**config.mk**
```make
export PLATFORM = asap7
export DESIGN_NAME = i2c_target_flat
export DESIGN_NICKNAME = d
export VERILOG_FILES = /design/src/rtl/i2c_target_if.sv /design/src/rtl/i2c_target.sv /design/src/flat_wrapper.sv
export SDC_FILE = /design/constraint.sdc
export NUM_CORES = 1
export LEC_CHECK = 0
export BUFFER_PORTS_ARGS = -buffer_cell BUFx3_ASAP7_75t_R
export CAP_MARGIN = 30
export CORE_AREA = 0.8 0.8 22.7 22.9
export CORNER = TC
export DETAILED_ROUTE_END_ITERATION = 10
export DIE_AREA = 0 0 23.5 23.7
export HOLD_SLACK_MARGIN = 8.0
export PLACE_DENSITY = 0.57
export SLEW_MARGIN = 20
export SYNTH_ARGS = -nofsm -noshare
export SYNTH_HDL_FRONTEND = slang
export SYNTH_SLANG_ARGS = --single-unit
```
**constraint.sdc**
```tcl
# times in ps, capacitances in fF
create_clock -name clk -period 315 [get_ports clk]
set_input_delay 94.5 -clock clk [delete_from_list [all_inputs] [get_ports clk]]
set_output_delay 94.5 -clock clk [all_outputs]
set_load 2 [all_outputs]
```
**src/rtl/i2c_target_if.sv**
```systemverilog
// Bus-side signals of the I2C register target: the SCL/SDA pins plus the
// register-write notification and busy flag seen by the host logic.
`timescale 1ns/1ps
interface i2c_target_if;
  logic       scl_i;
  logic       sda_i;
  logic       sda_o;
  logic       wr_strobe;
  logic [3:0] wr_addr;
  logic [7:0] wr_data;
  logic       busy;

  modport slave (
    input  scl_i,
    input  sda_i,
    output sda_o,
    output wr_strobe,
    output wr_addr,
    output wr_data,
    output busy
  );

  modport master (
    output scl_i,
    output sda_i,
    input  sda_o,
    input  wr_strobe,
    input  wr_addr,
    input  wr_data,
    input  busy
  );
endinterface

```
**src/rtl/i2c_target.sv**
```systemverilog
// I2C target with a 16x8 register file addressed through a byte pointer.
// Define I2C_TARGET_AUTOINC_EN to advance the pointer after every data byte.
`timescale 1ns/1ps
module i2c_target #(
  parameter logic [6:0] DEV_ADDR = 7'h08
) (
  input  logic         clk,
  input  logic         rst_n,
  i2c_target_if.slave  bus
);

`ifdef I2C_TARGET_AUTOINC_EN
  localparam logic AUTOINC = 1'b1;
`else
  localparam logic AUTOINC = 1'b0;
`endif

  localparam logic [3:0] S_IDLE      = 4'd0;
  localparam logic [3:0] S_ADDR      = 4'd1;
  localparam logic [3:0] S_ADDR_ACK  = 4'd2;
  localparam logic [3:0] S_PTR       = 4'd3;
  localparam logic [3:0] S_PTR_ACK   = 4'd4;
  localparam logic [3:0] S_WDATA     = 4'd5;
  localparam logic [3:0] S_WDATA_ACK = 4'd6;
  localparam logic [3:0] S_RDATA     = 4'd7;
  localparam logic [3:0] S_RDATA_ACK = 4'd8;
  localparam logic [3:0] S_IGNORE    = 4'd9;

  logic       scl_p0, scl_p1, scl_p2;
  logic       sda_p0, sda_p1, sda_p2;
  logic       scl_rise, scl_fall, start_det, stop_det;

  logic [3:0] state;
  logic [3:0] bit_cnt;
  logic [7:0] rx_sh;
  logic [7:0] tx_sh;
  logic [7:0] rx_next;
  logic       rw;
  logic [3:0] ptr;
  logic [7:0] regs [16];
  logic       sda_drv;
  logic       busy_q;
  logic       wr_strobe_q;
  logic [3:0] wr_addr_q;
  logic [7:0] wr_data_q;

  // Stage p0/p1: metastability synchronizers; p2: previous value for edges
  always_ff @(posedge clk or negedge rst_n) begin
    if (!rst_n) begin
      scl_p0 <= 1'b1;
      scl_p1 <= 1'b1;
      scl_p2 <= 1'b1;
      sda_p0 <= 1'b1;
      sda_p1 <= 1'b1;
      sda_p2 <= 1'b1;
    end else begin
      scl_p0 <= bus.scl_i;
      scl_p1 <= scl_p0;
      scl_p2 <= scl_p1;
      sda_p0 <= bus.sda_i;
      sda_p1 <= sda_p0;
      sda_p2 <= sda_p1;
    end
  end

  assign scl_rise  =  scl_p1 & ~scl_p2;
  assign scl_fall  = ~scl_p1 &  scl_p2;
  assign start_det =  scl_p1 &  scl_p2 &  sda_p2 & ~sda_p1;
  assign stop_det  =  scl_p1 &  scl_p2 & ~sda_p2 &  sda_p1;
  assign rx_next   = {rx_sh[6:0], sda_p1};

  // Stage p3: protocol FSM, register file and pointer
  always_ff @(posedge clk or negedge rst_n) begin
    if (!rst_n) begin
      state       <= S_IDLE;
      bit_cnt     <= 4'd0;
      rx_sh       <= 8'h00;
      tx_sh       <= 8'h00;
      rw          <= 1'b0;
      ptr         <= 4'd0;
      sda_drv     <= 1'b1;
      busy_q      <= 1'b0;
      wr_strobe_q <= 1'b0;
      wr_addr_q   <= 4'd0;
      wr_data_q   <= 8'h00;
      for (int i = 0; i < 16; i++) regs[i] <= 8'h00;
    end else begin
      wr_strobe_q <= 1'b0;
      if (stop_det) begin
        state   <= S_IDLE;
        sda_drv <= 1'b1;
        busy_q  <= 1'b0;
      end else if (start_det) begin
        state   <= S_ADDR;
        bit_cnt <= 4'd0;
        sda_drv <= 1'b1;
      end else begin
        case (state)
          S_ADDR: begin
            if (scl_rise) begin
              rx_sh   <= rx_next;
              bit_cnt <= bit_cnt + 4'd1;
            end else if (scl_fall && bit_cnt == 4'd8) begin
              if (rx_sh[7:1] == DEV_ADDR) begin
                sda_drv <= 1'b0;
                busy_q  <= 1'b1;
                rw      <= rx_sh[0];
                state   <= S_ADDR_ACK;
              end else begin
                state   <= S_IGNORE;
              end
            end
          end
          S_ADDR_ACK: begin
            if (scl_fall) begin
              bit_cnt <= 4'd0;
              if (rw) begin
                // The fall that ends the ACK launches the MSB of the read byte
                sda_drv <= regs[ptr][7];
                tx_sh   <= {regs[ptr][6:0], 1'b0};
                state   <= S_RDATA;
              end else begin
                sda_drv <= 1'b1;
                state   <= S_PTR;
              end
            end
          end
          S_PTR: begin
            if (scl_rise) begin
              rx_sh   <= rx_next;
              bit_cnt <= bit_cnt + 4'd1;
            end else if (scl_fall && bit_cnt == 4'd8) begin
              ptr     <= rx_sh[3:0];
              sda_drv <= 1'b0;
              state   <= S_PTR_ACK;
            end
          end
          S_PTR_ACK, S_WDATA_ACK: begin
            if (scl_fall) begin
              sda_drv <= 1'b1;
              bit_cnt <= 4'd0;
              state   <= S_WDATA;
            end
          end
          S_WDATA: begin
            if (scl_rise) begin
              rx_sh   <= rx_next;
              bit_cnt <= bit_cnt + 4'd1;
              if (bit_cnt == 4'd7) begin
                regs[ptr]   <= rx_next;
                wr_strobe_q <= 1'b1;
                wr_addr_q   <= ptr;
                wr_data_q   <= rx_next;
                if (AUTOINC) ptr <= ptr + 4'd1;
              end
            end else if (scl_fall && bit_cnt == 4'd8) begin
              sda_drv <= 1'b0;
              state   <= S_WDATA_ACK;
            end
          end
          S_RDATA: begin
            if (scl_rise) begin
              bit_cnt <= bit_cnt + 4'd1;
            end else if (scl_fall) begin
              if (bit_cnt == 4'd8) begin
                sda_drv <= 1'b1;
                state   <= S_RDATA_ACK;
                if (AUTOINC) ptr <= ptr + 4'd1;
              end else begin
                sda_drv <= tx_sh[7];
                tx_sh   <= {tx_sh[6:0], 1'b0};
              end
            end
          end
          S_RDATA_ACK: begin
            if (scl_rise) begin
              if (sda_p1) state <= S_IGNORE;
            end else if (scl_fall) begin
              bit_cnt <= 4'd0;
              sda_drv <= regs[ptr][7];
              tx_sh   <= {regs[ptr][6:0], 1'b0};
              state   <= S_RDATA;
            end
          end
          default: ;
        endcase
      end
    end
  end

  // A START/STOP must not be masked by a target still pulling SDA low.
  assign bus.sda_o     = sda_drv | start_det | stop_det;
  assign bus.busy      = busy_q;
  assign bus.wr_strobe = wr_strobe_q;
  assign bus.wr_addr   = wr_addr_q;
  assign bus.wr_data   = wr_data_q;

endmodule

```
**src/flat_wrapper.sv**
```systemverilog
// flat-port wrapper written by rule: the top's interface ports become plain ports
module i2c_target_flat 
#(
  parameter logic [6:0] DEV_ADDR = 7'h08
)
  (clk, rst_n, bus_scl_i, bus_sda_i, bus_sda_o, bus_wr_strobe, bus_wr_addr, bus_wr_data, bus_busy);
  i2c_target_if bus_i ();
  input  logic clk;
  input  logic rst_n;
  input wire logic [$bits(bus_i.scl_i)-1:0] bus_scl_i;
  input wire logic [$bits(bus_i.sda_i)-1:0] bus_sda_i;
  output wire logic [$bits(bus_i.sda_o)-1:0] bus_sda_o;
  output wire logic [$bits(bus_i.wr_strobe)-1:0] bus_wr_strobe;
  output wire logic [$bits(bus_i.wr_addr)-1:0] bus_wr_addr;
  output wire logic [$bits(bus_i.wr_data)-1:0] bus_wr_data;
  output wire logic [$bits(bus_i.busy)-1:0] bus_busy;
  assign bus_i.scl_i = bus_scl_i;
  assign bus_i.sda_i = bus_sda_i;
  assign bus_sda_o = bus_i.sda_o;
  assign bus_wr_strobe = bus_i.wr_strobe;
  assign bus_wr_addr = bus_i.wr_addr;
  assign bus_wr_data = bus_i.wr_data;
  assign bus_busy = bus_i.busy;
  i2c_target #(.DEV_ADDR(DEV_ADDR)) u_core (.clk(clk), .rst_n(rst_n), .bus(bus_i));
endmodule
```
Word level (Yosys, flattened, before mapping)
Index checks and enable logic that the tools add are counted.
Cells by class
  $add $sub $neg: 1
  $lt $le $gt $ge: 2
  equality and inequality tests: 40
  muxes and demuxes: 65
  bitwise logic cells: 17
  reduce and logical (&&, ||, !) cells: 23
Operator list (number)
  128-bit bitwise mux: 1
  4-bit two-way mux: 21
  8-bit two-way mux: 10
  4-bit by 1-bit != test with 1-bit output, second input constant: 10
  8-bit binary-select mux with 4-bit select: 1
  8-bit demux with 4-bit select: 1
  4-bit one-hot mux with 7 select lines: 1
  1-bit two-way mux: 26
  4-bit != test, second input constant: 6
  8-bit one-hot mux with 3 select lines: 1
  4-bit by 3-bit == test with 1-bit output, second input constant: 5
  5-bit AND reduction: 3
  14-bit AND reduction: 1
  4-bit one-hot mux with 3 select lines: 1
  12-bit AND reduction: 1
  2-bit != test, second input constant: 5
  10-bit AND reduction: 1
  9-bit nonzero test: 1
  4-bit by 2-bit == test with 1-bit output, second input constant: 2
  4-bit == test, second input constant: 2
  2-bit by 1-bit != test with 1-bit output, second input constant: 4
  4-bit AND reduction: 2
  8-bit nonzero test: 1
  1-bit bitwise AND: 7
  other kinds (22): 34
Storage, ports and cells
  flip-flop bits (word level): 178
  logic and storage cells: 181

Longest topological paths before layout
Gate-level depths: netlist of the first run.
  depth in word-level cells: 9
  mapped depth: 11
  mapped depth without buffers: 7

Worst setup path before layout of the first run
Ideal clock, no wire load.
  kind: register to register
  from: reg u_core.scl_p2
  to: reg u_core.regs[114] in the netlist's numbering
  arrival time: 333.1 ps
  required time: 289.4 ps
  path slack: -43.6 ps
  cell stages (with the launch flop): 10
  buffers on the path: 3
  period minus slack after synthesis: 358.6 ps
  path through: DFFASRHQNx1 INVx2 OR4x1 OR5x1 BUFx6f BUFx12f OR3x1 BUFx6f AND2x4 AOI21x1
On the way
  longest elaborated chain between the ends: 5
  elaborated cells between the ends (all ways): 10
  classes of those cells: 9 x bitwise; 1 x reduce/logical
RTL lines
  start: declaration: line i2c_target.sv:29  | logic scl_p0, scl_p1, scl_p2;
  start signal: assignment: line i2c_target.sv:59  | scl_p2 <= scl_p1;
  1-bit bitwise AND: line i2c_target.sv:68, i2c_target.sv:69
  1-bit bitwise AND (on tied branches) (2 in series): line i2c_target.sv:68, i2c_target.sv:69
  1-bit inverter (no line)
  5-bit AND reduction (no line) *
  end signal: indexed assignment: line i2c_target.sv:150  | regs[ptr] <= rx_next;
  end: declaration: line i2c_target.sv:40  | logic [7:0] regs [16];
Mark *: on every way between the ends. The rest lies on a longest branch, timed or not.
A chain may end at the register's enable or synchronous reset.

Final worst setup path of the first run
  from: reg u_core.scl_p2
  to: reg u_core.regs[125] in the netlist's numbering
The elaborated chain is that of the path after synthesis.

==> impl_metrics.tcl, run 1 <==
set metrics [dict create \
    io_buffers 18 \
    crit_type "reg2reg" \
    worstPathRequired_ps 374 \
    dp_hpwl_mm 2.179 \
    rsz0062_at_grt "yes" \
    cp-start-kind "flip-flop" \
    slew_headroom_pct 55.33 \
    ys_types 40 \
    drc 0 \
    setup_violations 141 \
    ys.warnings.count 1 \
    critPathCaptureType "flip-flop" \
    synth_seq_cells 177 \
    area_delta_synth_final_pct 24.05 \
    critPathMostFrequentCell "BUFx6f" \
    grt_pass1_wl_mm 4.963 \
    ys_top_cells_by_area "DFFASRHQNx1 (47%), NAND2x1 (11%), OA21x2 (8.3%), OA211x2 (4.7%), AOI21x1 (4.6%)" \
    place_ws_ps -6.784 \
    fmax_mhz 2878 \
    synth_area_per_cell_um2 0.1457 \
    routed_wl_mm 3.224 \
    slowest_stage "OR5x2" \
    netlist_area_um2 141.8 \
    numCtsBuffers 17 \
    syn_inst 973 \
    fin_crit_sh_pct 110.3 \
    initial_core_util_pct 29.65 \
    hp-class "in2async" \
    die_height_um 23.70 \
    gp_congestion 0.5734 \
    synth_area_leader_cell "DFFASRHQNx1" \
    fin_crit_ps 347.5 \
    vias 9991 \
    insertion_delay_ps 81 \
    grt_start_max_net_pins 52 \
    crit_fanout 5 \
    cts_tree "built" \
    track_usage_pct 7.027 \
    rows 81 \
    synth_top_area_share_pct 47.32 \
    drtPass1Iterations 4 \
    core_area_um2 478.3 \
    cts_root_buf "BUFx8" \
    highest_layer "M7" \
    r2r_cells 9 \
    dieArea_um2 557.0 \
    seq_area_frac_synth_pct 47.32 \
    worst_slew_pin_slew_ps 142.9 \
    skew_ps 8.286 \
    layoutNonFillerInstCount 1425 \
    ys.flop_type "DFFASRHQNx1" \
    powerDensity_mw_per_mm2 10450 \
    grt-ovfl-total 0 \
    cap_viol_max_count 0 \
    p_leak_nw 166.1 \
    status "complete, but fails checks" \
    worstPathCellList "BUFx3, INVx2, OR4x1, OR5x2, BUFx6f, OR3x1, BUFx6f, NAND2x1, OA21x2" \
    dieWidth_um 23.50 \
    hold_viol_final 0 \
    diodes 0 \
    route.m4.wl_um 243 \
    grt_pass1_vias 8877 \
    routedWlPerCell_um 2.262 \
    nets 1254 \
    drv_slew 0 \
    wl_m2_mm 1.335 \
    worst_slack_ps -32.50 \
    pin_count 19 \
    vias_per_cell 7.011 \
    max_stage_delay_ps 62 \
    postRouteAntennaNets 0 \
    crit_cells 9 \
    numClockSinks 177 \
    cp_num_buf_inv 4 \
    violations "setup timing" \
    cts_buffer_depth 2 \
    vdd_drop_max_v 0.007167 \
    m3_length_mm 1.609 \
    placed_cells 1361 \
    drt_iter0_drc 237 \
    critPathArrivalTime_ps 406 \
    drive_above_1_share_pct 38.24 \
    post-route-util_pct 36.78 \
    clkTransAtPathRegs_ps 14 \
    cpLargestDelayFamily "simple AND/OR/NAND/NOR gates" \
    htree_levels 4 \
    synthArstFlopShare_pct 100.0 \
]
## area by class of cell
class	count	area, um^2
multi-input cells	624	67.02
inverters	94	4.257
clock buffers	19	5.584
flip-flops and latches	177	67.10
repair buffers	158	17.32
well taps	162	4.724
fillers	2251	302.4
clock inverters	13	2.041
repair inverters	1	0.1166
tie cells	177	7.742
## cell usage after synthesis (8+ instances only)
cell,n
AND2x4,12
AND3x1,19
BUFx2,59
AOI21x1,56
OAI21x1,8
OA33x2,13
AND4x1,13
OAI22x1,12
AO21x1,15
OR3x1,28
OA21x2,116
BUFx3,9
NOR2x1,11
NAND2x1,178
INVx1,91
AND2x2,48
OA211x2,57
DFFASRHQNx1,177
## flip-flops by register name (all words and copies together), names as in the netlist
name	flops
u_core.bus.wr_data	8
u_core.regs	128
u_core.bus.wr_addr	4
u_core.state	4
u_core.bit_cnt	4
u_core.sda_drv	1
u_core.scl_p1	1
u_core.scl_p0	1
u_core.rw	1
u_core.bus.busy	1
u_core.tx_sh	7
u_core.bus.wr_strobe	1
u_core.sda_p2	1
u_core.sda_p0	1
u_core.sda_p1	1
u_core.rx_sh	8
u_core.ptr	4
u_core.scl_p2	1
## per-layer routing
layer	up-vias	GRT usage, %
M1	3662	-
M2	5799	17.44
M3	492	14.32
M4	34	1.475
M5	2	0.9973
M6	2	0
M7	-	0
## through the flow
| step | power (W) | TNS, ps | instance area (um^2) | hold WS (ps) |
|---|---|---|---|---|
| final | 0.001838 | -2783 | 175.9 | 20.91 |
| after global routing | 0.001901 | -3974 | 175.9 | 22.34 |
| after CTS | 0.001842 | -3075 | 174.1 | 10.15 |
| after detailed placement | 0.001133 | -142.1 | 162.0 | 47.24 |
| after global placement | 0.001131 | -59.98 | 162.0 | 46.97 |
| after floorplan | 0.0009764 | -2533 | 152.1 | 46.63 |
## layout by cell type, fill, tap and decap left out, types with 3 or more instances in the layout
cell type	instances
OR4x1	4
OA21x2	116
AO221x1	3
INVx1	91
AND4x1	10
OR3x2	7
BUFx6f	43
AND3x2	3
AND4x2	4
OAI22x1	12
INVx4	3
NOR2x1	10
BUFx16f	16
AND2x2	17
CKINVDCx5p33	4
BUFx2	3
BUFx3	106
BUFx12f	5
DFFASRHQNx1	177
OA33x2	13
AO32x1	3
AOI211x1	4
NAND2x2	10
OA211x2	57
INVx3	5
AND2x4	43
TIEHIx1	177
OR2x2	6
OAI21x1	8
OR3x1	21
AND3x4	6
AO21x1	15
AOI21x1	56
NAND2x1	168
AND3x1	13
## report_power, final
| part | leakage, nW | internal [W] | switching [W] |
|---|---|---|---|
| clock | 10.2 | 0.000397 | 0.000303 |
| combinational | 130 | 0.000254 | 0.000378 |
| sequential | 25.7 | 0.000470 | 0.0000357 |
## what timing repair did
item,CTS,global route
endpoints found under the hold margin,0,2
pin swaps,13,11
setup endpoints to repair,118,145
gates cloned,8,1
hold buffers,0,2
setup buffers,16,5
resized for setup,55,22
## path summary, 6_finish.rpt
path                                    startpoint                                 to  slack [ps]
min in group clk                         bus_sda_i            u_core.sda_p0$_DFF_PN1_          30
min reg2reg                u_core.scl_p0$_DFF_PN1_            u_core.scl_p1$_DFF_PN1_          43
max in group asynchronous                    rst_n        u_core.tx_sh[2]$_DFFE_PN0P_         179
min                                          rst_n  u_core.bus.wr_addr[1]$_DFFE_PN0P_          21
max reg2reg                u_core.scl_p2$_DFF_PN1_       u_core.regs[125]$_DFFE_PN0P_         -32
max                        u_core.scl_p2$_DFF_PN1_       u_core.regs[125]$_DFFE_PN0P_         -32
## cells by family after synthesis
group / synth area share (%)
AO/OA/AOI/OAI: 23.24
XOR/XNOR: 0.2262
adder cells (fa/ha/maj): 0.09254
buffers and inverters: 7.722
flip-flops: 47.32
other: 0.03085
AND/OR/NAND/NOR: 21.38
Note: power is estimated with default switching activity, not from simulation.
==> run 2, diff against run 1 <==
--- a/config.mk
+++ b/config.mk
@@ -13,6 +13,7 @@
 export DIE_AREA = 0 0 23.5 23.7
 export HOLD_SLACK_MARGIN = 8.0
 export PLACE_DENSITY = 0.57
+export SKIP_CTS_REPAIR_TIMING = 1
 export SLEW_MARGIN = 20
 export SYNTH_ARGS = -nofsm -noshare
 export SYNTH_HDL_FRONTEND = slang
==> impl_metrics.tcl, run 2 (synthesized netlist as in run 1, its figures left out) <==
set metrics [dict create \
    grt_start_max_net_pins 52 \
    skew_ps 8.270 \
    rows 81 \
    route.m4.wl_um 239 \
    setup_violations 143 \
    grt_pass1_wl_mm 4.804 \
    drv_slew 0 \
    nets 1251 \
    cts_tree "built" \
    placed_cell_area_um2 162.0 \
    worstPathRequired_ps 221 \
    stdcell_area_um2 175.4 \
    slew_headroom_pct 56.32 \
    violations "setup timing" \
    grt-ovfl-total 0 \
    powerDensity_mw_per_mm2 10450 \
    hold_viol_final 0 \
    dp_hpwl_mm 2.179 \
    fin_crit_ps 356.5 \
    fin_crit_sh_pct 113.2 \
    wl_m2_mm 1.347 \
    crit_type "reg2out" \
    m3_length_mm 1.590 \
    rsz0062_at_grt "yes" \
    multi_input_area_um2 67.02 \
    cts_root_buf "BUFx8" \
    postRouteAntennaNets 0 \
    diodes 0 \
    largest_register_ffs 128 \
    clkTransAtPathRegs_ps 14 \
    htree_levels 4 \
    top_register "u_core.regs" \
    cap_viol_max_count 0 \
    track_usage_pct 6.783 \
    initial_core_util_pct 29.65 \
    dieWidth_um 23.50 \
    vdd_drop_max_v 0.007145 \
    vias_per_cell 6.966 \
    nFillCells 2265 \
    drtPass1Iterations 3 \
    critPathArrivalTime_ps 262 \
    worst_slack_ps -41.47 \
    insertion_delay_ps 81 \
    vias 9906 \
    numClockSinks 177 \
    cp-start-kind "flip-flop" \
    seq_area_um2 67.10 \
    dieArea_um2 557.0 \
    grt_pass1_vias 8646 \
    worst_slew_pin_slew_ps 139.8 \
    routed_wl_mm 3.221 \
    gp_congestion 0.5734 \
    status "complete, but fails checks" \
    core_area_um2 478.3 \
    critPathCaptureType "output port" \
    drive_above_1_share_pct 38.10 \
    crit_fanout 5 \
    fmax_mhz 2805 \
    r2r_cells 8 \
    drt_iter0_drc 226 \
    hp-class "in2async" \
    pin_count 19 \
    cts_buffer_depth 2 \
    routedWlPerCell_um 2.265 \
    numCtsBuffers 17 \
    die_height_um 23.70 \
    p_leak_nw 164.5 \
    place_ws_ps -6.784 \
    drc 0 \
    final_cell_mix "DFFASRHQNx1 (177), TIEHIx1 (177), NAND2x1 (168)" \
    area_delta_synth_final_pct 23.68 \
    io_buffers 18 \
]
-- run 2: changes by cell type in the layout (fill, tap and decap cells not counted), sizes merged --
cell | before | now
BUF | 177 | 174
-- run 2: power by group --
part	leakage, nW	internal [W]	switching (W)
Clock	10.2	0.000396	0.000301
Sequential	25.7	0.000470	0.0000351
Combinational	129	0.000253	0.000377
Total	164	0.00112	0.000714
-- run 2: per-layer routing --
metal / global-route usage, % / up-vias / part of all wire, %
M2: 17.01 / 5741 / 42
M6: 0 / 0 / 0
M4: 1.427 / 30 / 7.4
M3: 13.50 / 479 / 49
M7: 0 / - / 0
M5: 1.198 / 0 / 1.4
M1: - / 3656 / -
-- run 2: per-stage QoR --
step | hold WS, ps | std cells | util (%) | power [W] | setup TNS [ps]
6_report | 23.98 | 1422 | 36.67 | 0.001833 | -1971
5_1_grt | 25.11 | 1422 | 36.67 | 0.001897 | -2966
4_1_cts | 10.15 | 1393 | 35.47 | 0.001832 | -839.5
3_5_place_dp | 47.24 | 1361 | 33.88 | 0.001133 | -142.1
3_3_place_gp | 46.97 | 1361 | 33.88 | 0.001131 | -59.98
2_1_floorplan | 46.63 | 1149 | - | 0.0009764 | -2533
-- run 2: area by class of cell --
type	count	area share, %
clock buffer	19	3.184
timing repair buffer	155	9.577
inverter	94	2.427
sequential	177	38.26
multi-input combinational	624	38.22
clock inverter	13	1.164
timing repair inverter	1	0.06651
tie	177	4.414
tap	162	2.693
-- run 2: path summary, 6_finish.rpt --
check,from,end,slack [ps]
hold reg to reg,u_core.scl_p0$_DFF_PN1_,u_core.scl_p1$_DFF_PN1_,43
hold / removal,rst_n,u_core.bus.wr_data[3]$_DFFE_PN0P_,24
min in group clk,bus_sda_i,u_core.sda_p0$_DFF_PN1_,30
max in group asynchronous,rst_n,u_core.tx_sh[2]$_DFFE_PN0P_,179
setup reg to reg,u_core.state[3]$_DFFE_PN0P_,u_core.regs[125]$_DFFE_PN0P_,-27
setup / recovery,u_core.scl_p2$_DFF_PN1_,bus_sda_o,-41
-- run 2: worst max-delay path, stage by stage (launching register included) --
cell         delay (ps)
DFFASRHQNx1          70
BUFx3                29
NOR2x2               12
NAND2x1              12
BUFx3                24
NAND2x1              12
BUFx3                21
